[config.mk]
export PLATFORM = asap7
export DESIGN_NAME = controlador_de_partida_flat
export DESIGN_NICKNAME = d
export VERILOG_FILES = /design/src/rtl/controlador_pkg.sv /design/src/rtl/controlador_de_partida_if.sv /design/src/rtl/detector_de_borda.sv /design/src/rtl/controlador_de_partida.sv /design/src/flat_wrapper.sv
export SDC_FILE = /design/constraint.sdc
export NUM_CORES = 1
export LEC_CHECK = 0
export BUFFER_PORTS_ARGS = -buffer_cell BUFx3_ASAP7_75t_R
export CORE_ASPECT_RATIO = 1.2
export CORE_UTILIZATION = 61
export CORNER = BC
export DETAILED_ROUTE_END_ITERATION = 8
export PLACE_DENSITY = 0.91
export SYNTH_ARGS = -nofsm -noshare
export SYNTH_HDL_FRONTEND = slang
export SYNTH_HIERARCHICAL = 1
export SYNTH_MINIMUM_KEEP_SIZE = 0
export SYNTH_SLANG_ARGS = --single-unit
[constraint.sdc]
# times in ps, capacitances in fF
create_clock -name clock -period 510 [get_ports clock]
set_clock_uncertainty 5 [all_clocks]
set_input_delay 102 -clock clock [delete_from_list [all_inputs] [get_ports clock]]
set_output_delay 102 -clock clock [all_outputs]
set_load 5 [all_outputs]
[src/rtl/controlador_pkg.sv]
// Shared types and constants for the naval-battle turn sequencer.
package controlador_pkg;

  localparam int unsigned NUM_COLUNAS = 5;
  localparam int unsigned NUM_LINHAS  = 7;

  typedef enum logic [2:0] {
    OCIOSO    = 3'd0,
    CONTAGEM  = 3'd1,
    AGUARDA   = 3'd2,
    AVALIA    = 3'd3,
    RESULTADO = 3'd4,
    VITORIA   = 3'd5,
    DERROTA   = 3'd6
  } estado_t;

  typedef enum logic [1:0] {
    ACERTO,
    ERRO,
    REPETIDO
  } resultado_t;

  // An already revealed cell is a repeat even though it holds a ship.
  function automatic resultado_t classifica(input logic alvo, input logic revelado);
    if (revelado) return REPETIDO;
    if (alvo) return ACERTO;
    return ERRO;
  endfunction

endpackage

[src/rtl/controlador_de_partida_if.sv]
// Link between the turn sequencer and the attack manager.
interface controlador_de_partida_if;

  logic       enable_ataque;
  logic       confirmar_ataque;
  logic [2:0] col_ataque;
  logic [2:0] lin_ataque;
  logic [6:0] matriz0, matriz1, matriz2, matriz3, matriz4;

  modport master (
    output enable_ataque, confirmar_ataque, col_ataque, lin_ataque,
    input  matriz0, matriz1, matriz2, matriz3, matriz4
  );

  modport slave (
    input  enable_ataque, confirmar_ataque, col_ataque, lin_ataque,
    output matriz0, matriz1, matriz2, matriz3, matriz4
  );

endinterface

[src/rtl/detector_de_borda.sv]
// Rising-edge detector; CONTROLADOR_SINCRONIZADOR_EN adds a two-flop synchronizer in front.
module detector_de_borda (
  input  logic clock,
  input  logic reset,
  input  logic entrada,
  output logic borda
);

  logic amostra;
  logic anterior_q;

`ifdef CONTROLADOR_SINCRONIZADOR_EN
  logic [1:0] sinc_q;

  always_ff @(posedge clock) begin
    if (reset) sinc_q <= '0;
    else       sinc_q <= {sinc_q[0], entrada};
  end

  assign amostra = sinc_q[1];
`else
  assign amostra = entrada;
`endif

  always_ff @(posedge clock) begin
    if (reset) anterior_q <= 1'b0;
    else       anterior_q <= amostra;
  end

  assign borda = amostra & ~anterior_q;

endmodule

[src/rtl/controlador_de_partida.sv]
// Game FSM: counts targets, turns confirm presses into attack strobes, tracks lives and hits.
// Optional input synchronizers are enabled with CONTROLADOR_SINCRONIZADOR_EN.
module controlador_de_partida
  import controlador_pkg::*;
#(
  parameter int unsigned VIDAS_INICIAIS  = 3,
  parameter int unsigned TEMPO_RESULTADO = 25_000_000
) (
  input  logic       clock,
  input  logic       reset,
  input  logic       iniciar,
  input  logic       confirmar,
  input  logic [2:0] coordColuna,
  input  logic [2:0] coordLinha,
  input  logic [6:0] mapa0,
  input  logic [6:0] mapa1,
  input  logic [6:0] mapa2,
  input  logic [6:0] mapa3,
  input  logic [6:0] mapa4,
  controlador_de_partida_if.master ataque,
  output logic [2:0] vida,
  output logic [5:0] acertos,
  output logic [5:0] alvos,
  output logic       LED_R,
  output logic       LED_G,
  output logic       vitoria,
  output logic       derrota,
  output logic [2:0] estado
);

  localparam int unsigned CntW = $clog2(TEMPO_RESULTADO + 1);
  localparam logic [CntW-1:0] HoldIni = CntW'(TEMPO_RESULTADO - 1);
  localparam logic [2:0] VidaIni = 3'(VIDAS_INICIAIS);
  localparam logic [2:0] UltCol  = 3'(NUM_COLUNAS - 1);
  localparam logic [2:0] UltLin  = 3'(NUM_LINHAS - 1);

  estado_t         state_q, state_d;
  logic            borda_iniciar, borda_confirmar;
  logic [2:0]      col_scan_q, col_scan_d, lin_scan_q, lin_scan_d;
  logic [2:0]      col_q, col_d, lin_q, lin_d;
  logic [2:0]      vida_q, vida_d;
  logic [5:0]      alvos_q, alvos_d, acertos_q, acertos_d;
  logic            led_r_q, led_r_d, led_g_q, led_g_d;
  logic            strobe_q, strobe_d;
  logic [CntW-1:0] cnt_q, cnt_d;
  resultado_t      resultado;

  logic [NUM_COLUNAS-1:0][NUM_LINHAS-1:0] mapa_w, matriz_w;

  assign mapa_w   = {mapa4, mapa3, mapa2, mapa1, mapa0};
  assign matriz_w = {ataque.matriz4, ataque.matriz3, ataque.matriz2, ataque.matriz1,
                     ataque.matriz0};

  detector_de_borda u_borda_iniciar (
    .clock   (clock),
    .reset   (reset),
    .entrada (iniciar),
    .borda   (borda_iniciar)
  );

  detector_de_borda u_borda_confirmar (
    .clock   (clock),
    .reset   (reset),
    .entrada (confirmar),
    .borda   (borda_confirmar)
  );

  assign resultado = classifica(mapa_w[col_q][lin_q], matriz_w[col_q][lin_q]);

  always_comb begin
    state_d    = state_q;
    col_scan_d = col_scan_q;
    lin_scan_d = lin_scan_q;
    col_d      = col_q;
    lin_d      = lin_q;
    vida_d     = vida_q;
    alvos_d    = alvos_q;
    acertos_d  = acertos_q;
    led_r_d    = led_r_q;
    led_g_d    = led_g_q;
    strobe_d   = 1'b0;
    cnt_d      = cnt_q;

    case (state_q)
      OCIOSO, VITORIA, DERROTA: begin
        if (borda_iniciar) begin
          acertos_d  = '0;
          alvos_d    = '0;
          led_r_d    = 1'b0;
          led_g_d    = 1'b0;
          vida_d     = VidaIni;
          col_scan_d = '0;
          lin_scan_d = '0;
          state_d    = CONTAGEM;
        end
      end
      CONTAGEM: begin
        alvos_d = alvos_q + {5'd0, mapa_w[col_scan_q][lin_scan_q]};
        if (lin_scan_q == UltLin) begin
          lin_scan_d = '0;
          if (col_scan_q == UltCol) state_d = (alvos_d == '0) ? VITORIA : AGUARDA;
          else                      col_scan_d = col_scan_q + 3'd1;
        end else begin
          lin_scan_d = lin_scan_q + 3'd1;
        end
      end
      AGUARDA: begin
        if (borda_confirmar && coordColuna <= UltCol && coordLinha <= UltLin) begin
          col_d   = coordColuna;
          lin_d   = coordLinha;
          state_d = AVALIA;
        end
      end
      AVALIA: begin
        unique case (resultado)
          REPETIDO: begin
            led_r_d = 1'b1;
            led_g_d = 1'b1;
          end
          ACERTO: begin
            strobe_d  = 1'b1;
            acertos_d = acertos_q + 6'd1;
            led_r_d   = 1'b0;
            led_g_d   = 1'b1;
          end
          ERRO: begin
            strobe_d = 1'b1;
            vida_d   = (vida_q == '0) ? '0 : vida_q - 3'd1;
            led_r_d  = 1'b1;
            led_g_d  = 1'b0;
          end
          default: ;
        endcase
        cnt_d   = HoldIni;
        state_d = RESULTADO;
      end
      RESULTADO: begin
        if (cnt_q != '0) begin
          cnt_d = cnt_q - 1'b1;
        end else if (acertos_q == alvos_q) begin
          state_d = VITORIA;
        end else if (vida_q == '0) begin
          state_d = DERROTA;
        end else begin
          led_r_d = 1'b0;
          led_g_d = 1'b0;
          state_d = AGUARDA;
        end
      end
      default: state_d = OCIOSO;
    endcase
  end

  always_ff @(posedge clock) begin
    if (reset) begin
      state_q    <= OCIOSO;
      col_scan_q <= '0;
      lin_scan_q <= '0;
      col_q      <= '0;
      lin_q      <= '0;
      vida_q     <= VidaIni;
      alvos_q    <= '0;
      acertos_q  <= '0;
      led_r_q    <= 1'b0;
      led_g_q    <= 1'b0;
      strobe_q   <= 1'b0;
      cnt_q      <= '0;
    end else begin
      state_q    <= state_d;
      col_scan_q <= col_scan_d;
      lin_scan_q <= lin_scan_d;
      col_q      <= col_d;
      lin_q      <= lin_d;
      vida_q     <= vida_d;
      alvos_q    <= alvos_d;
      acertos_q  <= acertos_d;
      led_r_q    <= led_r_d;
      led_g_q    <= led_g_d;
      strobe_q   <= strobe_d;
      cnt_q      <= cnt_d;
    end
  end

  // The attack manager must stay enabled after the game ends so the board remains visible.
  assign ataque.enable_ataque    = (state_q != OCIOSO) && (state_q != CONTAGEM);
  assign ataque.confirmar_ataque = strobe_q;
  assign ataque.col_ataque       = col_q;
  assign ataque.lin_ataque       = lin_q;

  assign vida    = vida_q;
  assign acertos = acertos_q;
  assign alvos   = alvos_q;
  assign LED_R   = led_r_q;
  assign LED_G   = led_g_q;
  assign vitoria = (state_q == VITORIA);
  assign derrota = (state_q == DERROTA);
  assign estado  = state_q;

endmodule

[src/flat_wrapper.sv]
// flat-port wrapper written by rule: the top's interface ports become plain ports
module controlador_de_partida_flat import controlador_pkg::*;
#(
  parameter int unsigned VIDAS_INICIAIS  = 3,
  parameter int unsigned TEMPO_RESULTADO = 25_000_000
)
  (clock, reset, iniciar, confirmar, coordColuna, coordLinha, mapa0, mapa1, mapa2, mapa3, mapa4, vida, acertos, alvos, LED_R, LED_G, vitoria, derrota, estado, ataque_enable_ataque, ataque_confirmar_ataque, ataque_col_ataque, ataque_lin_ataque, ataque_matriz0, ataque_matriz1, ataque_matriz2, ataque_matriz3, ataque_matriz4);
  controlador_de_partida_if ataque_i ();
  input  logic clock;
  input  logic reset;
  input  logic iniciar;
  input  logic confirmar;
  input  logic [2:0] coordColuna;
  input  logic [2:0] coordLinha;
  input  logic [6:0] mapa0;
  input  logic [6:0] mapa1;
  input  logic [6:0] mapa2;
  input  logic [6:0] mapa3;
  input  logic [6:0] mapa4;
  output logic [2:0] vida;
  output logic [5:0] acertos;
  output logic [5:0] alvos;
  output logic LED_R;
  output logic LED_G;
  output logic vitoria;
  output logic derrota;
  output logic [2:0] estado;
  output wire logic [$bits(ataque_i.enable_ataque)-1:0] ataque_enable_ataque;
  output wire logic [$bits(ataque_i.confirmar_ataque)-1:0] ataque_confirmar_ataque;
  output wire logic [$bits(ataque_i.col_ataque)-1:0] ataque_col_ataque;
  output wire logic [$bits(ataque_i.lin_ataque)-1:0] ataque_lin_ataque;
  input wire logic [$bits(ataque_i.matriz0)-1:0] ataque_matriz0;
  input wire logic [$bits(ataque_i.matriz1)-1:0] ataque_matriz1;
  input wire logic [$bits(ataque_i.matriz2)-1:0] ataque_matriz2;
  input wire logic [$bits(ataque_i.matriz3)-1:0] ataque_matriz3;
  input wire logic [$bits(ataque_i.matriz4)-1:0] ataque_matriz4;
  assign ataque_enable_ataque = ataque_i.enable_ataque;
  assign ataque_confirmar_ataque = ataque_i.confirmar_ataque;
  assign ataque_col_ataque = ataque_i.col_ataque;
  assign ataque_lin_ataque = ataque_i.lin_ataque;
  assign ataque_i.matriz0 = ataque_matriz0;
  assign ataque_i.matriz1 = ataque_matriz1;
  assign ataque_i.matriz2 = ataque_matriz2;
  assign ataque_i.matriz3 = ataque_matriz3;
  assign ataque_i.matriz4 = ataque_matriz4;
  controlador_de_partida #(.VIDAS_INICIAIS(VIDAS_INICIAIS), .TEMPO_RESULTADO(TEMPO_RESULTADO)) u_core (.clock(clock), .reset(reset), .iniciar(iniciar), .confirmar(confirmar), .coordColuna(coordColuna), .coordLinha(coordLinha), .mapa0(mapa0), .mapa1(mapa1), .mapa2(mapa2), .mapa3(mapa3), .mapa4(mapa4), .ataque(ataque_i), .vida(vida), .acertos(acertos), .alvos(alvos), .LED_R(LED_R), .LED_G(LED_G), .vitoria(vitoria), .derrota(derrota), .estado(estado));
endmodule
==> results of run 1 <==
-- cells by family after synthesis --
family / count (synthesis)
simple gates: 209
xor+xnor: 15
flops: 60
buf+inv: 98
compound gates: 196
-- worst max-delay path, stage by stage, from the launching register on --
cell and delay [ps]:
DFFHQNx1 64, BUFx3 43, INVx3 29, BUFx3 26
-- report_power, final --
part	internal (mW)	switching, mW
clock network	0.113	0.0765
registers	0.261	0.0742
logic	0.322	0.317
-- worst paths after layout --
| check | endpoint | slack, ps | cells after the start |
|---|---|---|---|
| hold reg to reg | u_core/vida[2]$_SDFFE_PP0P_ | 41 | 1 |
| setup reg to reg | u_core/vida[1]$_SDFFE_PP1P_ | 198 | 9 |
| hold / removal | u_core/vida[2]$_SDFFE_PP0P_ | 41 | 1 |
| setup / recovery | ataque_col_ataque[0] | 187 | 3 |
-- sequential cells by signal, indices dropped and copies added (netlist names) --
signal and count:
u_core/alvos 6, u_core/LED_R 1, u_core/LED_G 1, u_core/estado 3, u_core/u_borda_confirmar/anterior_q 1, u_core/u_borda_iniciar/anterior_q 1, u_core/acertos 6, u_core/ataque.lin_ataque 3
u_core/col_scan_q 3, u_core/vida 3, u_core/ataque.col_ataque 3, u_core/lin_scan_q 3, u_core/cnt_q 25, u_core/ataque.confirmar_ataque 1
-- final cells by class --
cell class	instances	area, um^2
Multi-Input combinational cell	420	45.9
Fill cell	561	29.0
Sequential cell	60	17.5
Timing Repair Buffer	110	9.62
Inverter	60	2.77
Tap cell	84	2.45
Clock buffer	12	2.03
Clock inverter	4	0.394
-- placed cells by master, fill, tap and decap left out, types with 3 or more instances in the layout --
master and count:
INVx2 4, OA21x2 35, DFFHQNx1 60, OR3x1 20, AND2x2 44, AO21x1 36, AOI211x1 10, OR2x2 9
AND2x4 4, INVx1 53, INVx3 4, AO211x2 8, NOR2x1 17, AO22x1 3, AOI21x1 21, NAND2x1 44
OAI21x1 17, AO221x1 8, AND4x1 9, AO31x2 3, AO32x1 3, XOR2x2 6, BUFx3 110, OA211x2 38
BUFx4 9, OA22x2 3, OR4x1 10, XNOR2x2 8, AND3x1 38, AND5x1 5
-- through the flow --
stage	cell area (um^2)	total power [mW]
final	80.6	1.16
after global routing	80.6	1.19
after CTS	80.6	1.16
after detailed placement	78.2	0.972
after global placement	78.2	0.960
after floorplan	69.4	0.908
-- per-layer routing --
layer | GRT usage [%] | vias up
M2 | 23.4 | 2982
M3 | 22.8 | 368
M7 | 0 | -
M1 | - | 2230
M5 | 2.85 | 0
M6 | 0 | 0
M4 | 6.15 | 42
==> results.json, run 1 <==
{
  "status": "finished clean",
  "grt_pass1_wl_um": 2440,
  "ys_seq_elements": 60,
  "yosys.area_share.adder_pct": 0,
  "place_ws_ps": 198,
  "first_iter_violations": 134,
  "finalCritPeriodShare_pct": 63.3,
  "avgRoutedWirePerCell_um": 2.00,
  "synth_compound_area_share_pct": 34.4,
  "synth_area_leader_cell": "DFFHQNx1",
  "viasPerCell": 7.50,
  "ant_nets": 0,
  "drive_gt1_share_pct": 45.6,
  "critical_path.startpoint": "u_core/ataque.col_ataque[0]$_SDFFE_PP0P_",
  "synth-seq-area-share_pct": 25.2,
  "diodes": 0,
  "rsz0062_at_grt": "false",
  "reg2reg_from": "u_core/ataque.col_ataque[0]$_SDFFE_PP0P_",
  "cp-end-kind": "output pin",
  "routed_wirelength_um": 1500,
  "final_util_pct": 73.6,
  "async_flop_share_pct": 0,
  "start_util_pct": 63.3,
  "synth_commonest_cells": "60 x DFFHQNx1, 53 x INVx1, 44 x AND2x2, 44 x NAND2x1",
  "post-cts-setup-buffers": 0,
  "max_freq_mhz": 3100,
  "path_class": "register to output pin",
  "synth_area_leaders": "DFFHQNx1 25%, OA211x2 6.4%, AND2x2 5.5%",
  "io_pins": 110,
  "synth_comb_area_leader": "compound AO/OA/AOI/OAI gates",
  "synth-simple-area-share_pct": 28.2,
  "cts.sinks": 60,
  "dp_hpwl_um": 1190,
  "maxUsedRoutingLayer": "M5",
  "yosysMostFrequentCell": "DFFHQNx1",
  "post-place-cells": 734,
  "layout_setup_ws_ps": 187,
  "die-area_um2": 161,
  "grt_usage_pct": 11.3,
  "syn_area_um2": 69.4,
  "die_w_um": 11.7,
  "worstSetupStartpointType": "register",
  "finalSetupViolations": 0,
  "power_density_nw_per_um2": 14400,
  "synth-xor-area-share_pct": 3.49,
  "cts.hold.buffers_added": 0,
  "cp.arrival_ps": 216,
  "portBuffers": 109,
  "p_leak_nw": 54.9,
  "cts_buffer_depth": 2,
  "cts_tree": "done",
  "grt.overflow.total": 0,
  "clock_latency_ps": 47,
  "cts-root-buf": "BUFx4",
  "placementRows": 42,
  "relSlewSlack_pct": 54.0,
  "m2_length_um": 520,
  "yosysWarnings": 35,
  "grt_pass1_vias": 5339,
  "globalplace.congestion": 0.601,
  "dr_wl_m4_um": 199,
  "critPathMaxFanout": 34,
  "post_synth.cell_area_avg_um2": 0.120,
  "dr_total_vias": 5622,
  "m3_length_um": 746,
  "synth_ff_type": "DFFHQNx1",
  "syn_nets": 658,
  "area_growth_pct": 16.2,
  "hp-start": "u_core/vida[2]$_SDFFE_PP0P_",
  "fp.coreArea_um2": 110,
  "syn_inst": 578,
  "layout.nets": 741,
  "hold_viol": 0,
  "hold_ws_ps": 41.2,
  "finalSetupTns_ps": 0,
  "max_cap_violations": 0,
  "tritoncts.num_buffers": 9,
  "synth_cell_type_count": 48,
  "instances_no_fill": 750,
  "drcViolationCount": 0,
  "post_cts_resize_count": 0,
  "fin_crit_ps": 323,
  "critPathRequiredTime_ps": 403,
  "dr.pass1.iters": 4,
  "grt_max_degree": 35,
  "h-tree-depth": 3,
  "die_y_um": 13.7,
  "vdd_drop_max_v": 0.00940,
  "synth_top_cell_area_share_pct": 25.2,
  "worst_slew_pin_slew_ps": 147,
  "final_max_slew_viol_count": 0,
  "path_clk_slew_ps": 18,
  "hp-class": "register to register"
}
No activity file was read; power rests on OpenSTA's default activity.
==> run 2: changes to the inputs <==
--- a/config.mk
+++ b/config.mk
@@ -5,12 +5,13 @@
 export SDC_FILE = /design/constraint.sdc
 export NUM_CORES = 1
 export LEC_CHECK = 0
+export ABC_AREA = 1
 export BUFFER_PORTS_ARGS = -buffer_cell BUFx3_ASAP7_75t_R
 export CORE_ASPECT_RATIO = 1.2
-export CORE_UTILIZATION = 61
+export CORE_UTILIZATION = 52
 export CORNER = BC
 export DETAILED_ROUTE_END_ITERATION = 8
-export PLACE_DENSITY = 0.91
+export PLACE_DENSITY = 0.82
 export SYNTH_ARGS = -nofsm -noshare
 export SYNTH_HDL_FRONTEND = slang
 export SYNTH_HIERARCHICAL = 1
==> constraint.sdc (replaced) <==
# times in ps, capacitances in fF
create_clock -name clock -period 270 [get_ports clock]
set_clock_uncertainty 5 [all_clocks]
set_input_delay 54 -clock clock [delete_from_list [all_inputs] [get_ports clock]]
set_output_delay 54 -clock clock [all_outputs]
set_load 5 [all_outputs]
==> run 2 against run 1 <==
Utilization fell by 4.5 points. Total power grew to 2.5 times the previous value. Cell area is 22% higher. Flip-flop and latch count did not move. The run now ends with setup timing unresolved. Setup slack worse by 190 ps. Critical endpoint is now u_core/estado[0]$_SDFFE_PP0P_. Combinational power grew to 3.2 times the previous value. Critical path depth increased by 12. Die area rose by 24%. Largest power group unchanged.
==> results.json, run 2 <==
{
  "start_util_pct": 53.4,
  "area_growth_pct": 29.3,
  "cts.sinks": 60,
  "syn_inst": 691,
  "synth-seq-area-share_pct": 23.0,
  "cts_buffer_depth": 2,
  "synth_area_leaders": "DFFHQNx1 23%, NAND2x1 9.9%, OAI21x1 9.6%",
  "viasPerCell": 6.76,
  "rsz0062_at_grt": "true",
  "syn_area_um2": 76.2,
  "ys_seq_elements": 60,
  "path_class": "register to register",
  "grt_usage_pct": 10.9,
  "critPathRequiredTime_ps": 303,
  "worstSetupEndpoint": "u_core/estado[0]$_SDFFE_PP0P_",
  "fp.coreArea_um2": 143,
  "critPathMaxFanout": 8,
  "m2_length_um": 641,
  "die_y_um": 15.3,
  "synth_commonest_cells": "98 x INVx1, 86 x NAND2x1, 63 x OAI21x1",
  "reg2reg_from": "u_core/col_scan_q[0]$_SDFFE_PP0P_",
  "synth_cell_type_count": 34,
  "vdd_drop_max_v": 0.00882,
  "cp.arrival_ps": 308,
  "cts_tree": "done",
  "io_pins": 110,
  "regMostFlops": "u_core/cnt_q",
  "layout_setup_ws_ps": -5.09,
  "synth_ff_type": "DFFHQNx1",
  "yosysMostFrequentCell": "INVx1",
  "timing.rr.end": "u_core/estado[0]$_SDFFE_PP0P_",
  "ant_nets": 0,
  "path_clk_slew_ps": 17,
  "die-area_um2": 199,
  "grt_max_degree": 34,
  "portBuffers": 109,
  "violations": "setup timing",
  "largest_register_ffs": 25,
  "drcViolationCount": 0,
  "avgRoutedWirePerCell_um": 1.89,
  "m3_length_um": 956,
  "worst_slew_pin_slew_ps": 102,
  "fin_crit_ps": 275,
  "final_max_slew_viol_count": 0,
  "hold_viol": 0,
  "async_flop_share_pct": 0,
  "worstSetupStartpointType": "register",
  "routed_wirelength_um": 1830,
  "yosysWarnings": 35,
  "grt_pass1_wl_um": 2840,
  "layout.nets": 946,
  "critical_path.startpoint": "u_core/col_scan_q[0]$_SDFFE_PP0P_",
  "diodes": 0,
  "syn_nets": 771,
  "finalSetupViolations": 10,
  "globalplace.congestion": 0.553,
  "dp_hpwl_um": 1430,
  "post-place-cells": 932,
  "synth_top_cell_area_share_pct": 23.0,
  "relSlewSlack_pct": 68.0,
  "die_w_um": 13.1,
  "tritoncts.num_buffers": 9,
  "clock_latency_ps": 47,
  "mostFrequentLayoutCell": "BUFx3",
  "h-tree-depth": 3,
  "mostFrequentLayoutCells": "183 x BUFx3, 90 x INVx1, 73 x NAND2x1, 63 x OAI21x1, 60 x AO21x1",
  "max_cap_violations": 0,
  "power_density_nw_per_um2": 30000,
  "instances_no_fill": 967,
  "post_synth.cell_area_avg_um2": 0.110,
  "p_leak_nw": 73.7,
  "synth_area_leader_cell": "DFFHQNx1",
  "dr.pass1.iters": 3,
  "finalSetupTns_ps": -20.8,
  "dr_total_vias": 6537,
  "cp-end-kind": "register",
  "max_freq_mhz": 3640,
  "cts-root-buf": "BUFx4",
  "status": "finished with violations",
  "finalCritPeriodShare_pct": 102,
  "grt_pass1_vias": 6264,
  "placementRows": 48,
  "first_iter_violations": 40,
  "drive_gt1_share_pct": 42.8,
  "reg2reg_slack_ps": -5,
  "hp-class": "input port to register",
  "dr_wl_m4_um": 189,
  "grt.overflow.total": 0,
  "rr_worst_depth": 15,
  "cts.hold.buffers_added": 0
}
==> run 2: timing repair <==
| action | 4_1_cts | 5_1_grt |
|---|---|---|
| setup endpoints to repair | 8 | 35 |
| gates cloned | 1 | 1 |
| resized for setup | 5 | 24 |
| pin swaps | 12 | 23 |
| setup buffers | 6 | 11 |
==> run 2: per-stage QoR <==
stage                     utilization (%)  setup slack (ps)  cell area, um^2  power, mW  hold slack [ps]
after global placement               65.1             -4.77             93.0       2.42             31.2
after floorplan                         -             -27.0             77.6       2.06             30.1
after global routing                 69.0             -12.1             98.5       3.04             7.55
after CTS                            67.4             -1.46             96.2       2.83             8.72
after detailed placement             65.1             -10.3             93.0       2.46             32.5
final                                69.0             -5.09             98.5       2.95             10.4
==> run 2: critical path, cell delays in order, from the launching register on <==
cell and delay, ps:
DFFHQNx2 56, BUFx6f 22, OAI21x1 11, NOR2x1 10
OAI21x1 11, AOI21x1 8, NOR2x1 14, NAND3x1 10
NAND3x1 18, NOR2x1 19, BUFx3 19, NAND3x1 11
NAND2x1 14, NOR2x1 12, NAND3x1 11, AOI21x1 11
==> run 2: cell families (layout without fill, tap and decap cells) <==
kind of cell	after synthesis	in the layout	share of synthesized area (%)
compound gates	242	242	34.4
xor+xnor	23	23	4.84
buf+inv	137	317	9.51
flops	60	60	23.0
simple gates	229	229	28.3
==> run 2: how the worst min path moves through the flow <==
stage | from | end | slack, ps | cells after the start
after global placement | u_core/cnt_q[19]$_SDFFE_PP0P_ | u_core/cnt_q[19]$_SDFFE_PP0P_ | 31 | 1
after global routing | confirmar | u_core/u_borda_confirmar/anterior_q$_SDFF_PP0_ | 8 | 3
after floorplan | u_core/cnt_q[19]$_SDFFE_PP0P_ | u_core/cnt_q[19]$_SDFFE_PP0P_ | 30 | 1
final | confirmar | u_core/u_borda_confirmar/anterior_q$_SDFF_PP0_ | 10 | 3
after CTS | confirmar | u_core/u_borda_confirmar/anterior_q$_SDFF_PP0_ | 9 | 3
after detailed placement | u_core/cnt_q[19]$_SDFFE_PP0P_ | u_core/cnt_q[19]$_SDFFE_PP0P_ | 33 | 1
==> run 2: final cells by class <==
type / instances / area (um^2)
sequential: 60 / 17.6
multi-input combinational: 494 / 52.8
clock inverter: 2 / 0.190
tap: 96 / 2.80
timing repair buffer: 196 / 18.0
fill: 690 / 44.2
clock buffer: 14 / 2.26
inverter: 105 / 4.94
==> run 2: per-layer routing <==
metal / track usage [%] / part of all wire, % / vias to the layer above
M3: 24.0 / 52 / 380
M2: 22.5 / 35 / 3500
M1: - / - / 2614
M7: 0 / 0 / -
M4: 2.86 / 10 / 43
M6: 0 / 0 / 0
M5: 3.20 / 2.4 / 0
==> run 2: where the power goes <==
group	leakage, nW	internal (mW)	switching, mW	total, mW
clock network	2.15	0.225	0.141	0.366
logic	61.5	1.01	1.03	2.04
registers	10.0	0.468	0.0828	0.550
total	73.7	1.70	1.25	2.95
==> run 3: changes to the inputs <==
--- a/config.mk
+++ b/config.mk
@@ -8,10 +8,11 @@
 export ABC_AREA = 1
 export BUFFER_PORTS_ARGS = -buffer_cell BUFx3_ASAP7_75t_R
 export CORE_ASPECT_RATIO = 1.2
-export CORE_UTILIZATION = 52
+export CORE_UTILIZATION = 53
 export CORNER = BC
+export CTS_BUF_LIST = BUFx4_ASAP7_75t_R BUFx8_ASAP7_75t_R
 export DETAILED_ROUTE_END_ITERATION = 8
-export PLACE_DENSITY = 0.82
+export PLACE_DENSITY = 0.84
 export SYNTH_ARGS = -nofsm -noshare
 export SYNTH_HDL_FRONTEND = slang
 export SYNTH_HIERARCHICAL = 1
==> run 3 against run 2 <==
Sequential power hardly changed. The run still ends with setup timing unresolved. Via count is 0.18% higher. Non-clock buffer count is 8 lower. Utilization is 0.86 points lower. Critical endpoint is now u_core/estado[2]$_SDFFE_PP0P_. Register-to-register slack hardly changed. Flip-flop and latch count stayed put. Worst hold slack worse by 0.86 ps. Clock power is 37% lower. Sequential share of layout area is 0.39 points higher. Cell area is 2.2% lower.
==> results.json, run 3 (synthesis gave the netlist of run 2 again) <==
{
  "first_iter_violations": 94,
  "status": "finished with violations",
  "cts_tree": "done",
  "finalCritPeriodShare_pct": 102,
  "rsz0062_at_grt": "true",
  "m2_length_um": 643,
  "cpMostUsedCell": "NOR2x1",
  "critPathMaxFanout": 8,
  "max_freq_mhz": 3650,
  "avgRoutedWirePerCell_um": 1.91,
  "area_growth_pct": 26.4,
  "place_ws_ps": -8.34,
  "cp-end-kind": "register",
  "m3_length_um": 967,
  "largest_register_ffs": 25,
  "cpPeakStageDelay_ps": 56,
  "totalPowerFinal_mw": 2.75,
  "cp_cell_sequence": "BUFx6f, OAI21x1, NOR2x1, OAI21x1, AOI21x1, NOR2x1, NAND2x1, NAND3x1, NOR2x1, BUFx3, NAND3x1, NAND2x1, NOR2x1, NAND3x1, AOI21x1",
  "dr_wl_m4_um": 167,
  "die_w_um": 12.9,
  "die-area_um2": 196,
  "viasPerCell": 6.83,
  "mostFrequentLayoutCell": "BUFx3",
  "fp.coreArea_um2": 141,
  "hold_depth": 3,
  "diodes": 0,
  "grt.overflow.total": 0,
  "dr.pass1.iters": 3,
  "path_class": "register to register",
  "power_density_nw_per_um2": 28600,
  "dp_hpwl_um": 1440,
  "worstSetupStartpointType": "register",
  "dr_total_vias": 6549,
  "final_util_pct": 68.2,
  "grt_usage_pct": 11.1,
  "critPathRequiredTime_ps": 303,
  "cp.arrival_ps": 308,
  "hp-class": "input port to register",
  "h-tree-depth": 3,
  "io_pins": 110,
  "cts-root-buf": "BUFx4",
  "grt_pass1_vias": 6258,
  "relSlewSlack_pct": 63.3,
  "regMostFlops": "u_core/cnt_q",
  "layout_setup_ws_ps": -4.05,
  "layout.nets": 938,
  "portBuffers": 109,
  "routed_wirelength_um": 1830,
  "placementRows": 48,
  "globalplace.congestion": 0.546,
  "cp_slowest_cell": "DFFHQNx2",
  "nFillCells": 740,
  "tritoncts.num_buffers": 9,
  "worst_slew_pin_slew_ps": 117,
  "violations": "setup timing",
  "placed_area_um2": 92.5,
  "p_leak_nw": 71.2,
  "max_cap_violations": 0,
  "drcViolationCount": 0,
  "finalSetupViolations": 4,
  "final_max_slew_viol_count": 0,
  "hold_viol": 0,
  "grt_pass1_wl_um": 2850,
  "drive_gt1_share_pct": 40.9,
  "clock_latency_ps": 48,
  "path_clk_slew_ps": 19,
  "fin_crit_ps": 274,
  "vdd_drop_max_v": 0.0107,
  "cts.sinks": 60,
  "grt_max_degree": 34,
  "rr_worst_depth": 15,
  "ant_nets": 0,
  "cts_buffer_depth": 2,
  "start_util_pct": 53.9,
  "die_y_um": 15.1,
  "mostFrequentLayoutCells": "173 x BUFx3, 90 x INVx1, 84 x NAND2x1, 63 x OAI21x1, 60 x AO21x1",
  "fin_area_um2": 96.4
}
## run 3: critical path, delay by kind of cell, from the launching register on
family / cells / cell delay [ps]
compound gates: 4 / 41
buf+inv: 2 / 42
flops: 1 / 56
simple gates: 9 / 118
## run 3: metal layers
metal / track usage (%) / vias up / part of all wire (%)
M2: 23.1 / 3536 / 35
M1: - / 2598 / -
M7: 0 / - / 0
M5: 2.76 / 0 / 2.8
M4: 2.61 / 44 / 9.1
M3: 24.5 / 371 / 53
M6: 0 / 0 / 0
## run 3: power breakdown
| group | internal [mW] | total, mW | switching, mW | leakage (nW) |
|---|---|---|---|---|
| clock network | 0.0919 | 0.231 | 0.139 | 1.03 |
| logic | 0.980 | 1.97 | 0.993 | 60.2 |
| registers | 0.467 | 0.549 | 0.0813 | 9.98 |
| total | 1.54 | 2.75 | 1.21 | 71.2 |
## run 3: timing repair
| item | 4_1_cts | 5_1_grt |
|---|---|---|
| pin swaps | 2 | 37 |
| setup endpoints to repair | 8 | 29 |
| setup buffers | 2 | 14 |
| resized for setup | 4 | 13 |
| hold buffers | 0 | 0 |
| cloned | 1 | 2 |
## run 3: path summary, 6_finish.rpt
path	from	slack (ps)	end
max	u_core/col_scan_q[0]$_SDFFE_PP0P_	-4	u_core/estado[2]$_SDFFE_PP0P_
min	confirmar	10	u_core/u_borda_confirmar/anterior_q$_SDFF_PP0_
max reg2reg	u_core/col_scan_q[0]$_SDFFE_PP0P_	-4	u_core/estado[2]$_SDFFE_PP0P_
min reg2reg	u_core/cnt_q[19]$_SDFFE_PP0P_	33	u_core/cnt_q[19]$_SDFFE_PP0P_
## run 3: through the flow
step | hold WS, ps | instances | TNS [ps]
after floorplan | 30.1 | 691 | -546
after global placement | 31.0 | 924 | -3.80
after detailed placement | 32.7 | 924 | -32.4
after CTS | 9.85 | 943 | 0
after global routing | 8.54 | 959 | -114
final | 9.58 | 959 | -10.3
## run 3: area by class of cell
class                   count  area (um^2)  area share, %
well taps                  96         2.80           2.91
inverters                 105         4.94           5.13
clock inverters             7        0.510          0.530
clock buffers               9        0.919          0.953
flip-flops and latches     60         17.6           18.2
multi-input cells         494         52.1           54.1
repair buffers            188         17.5           18.2
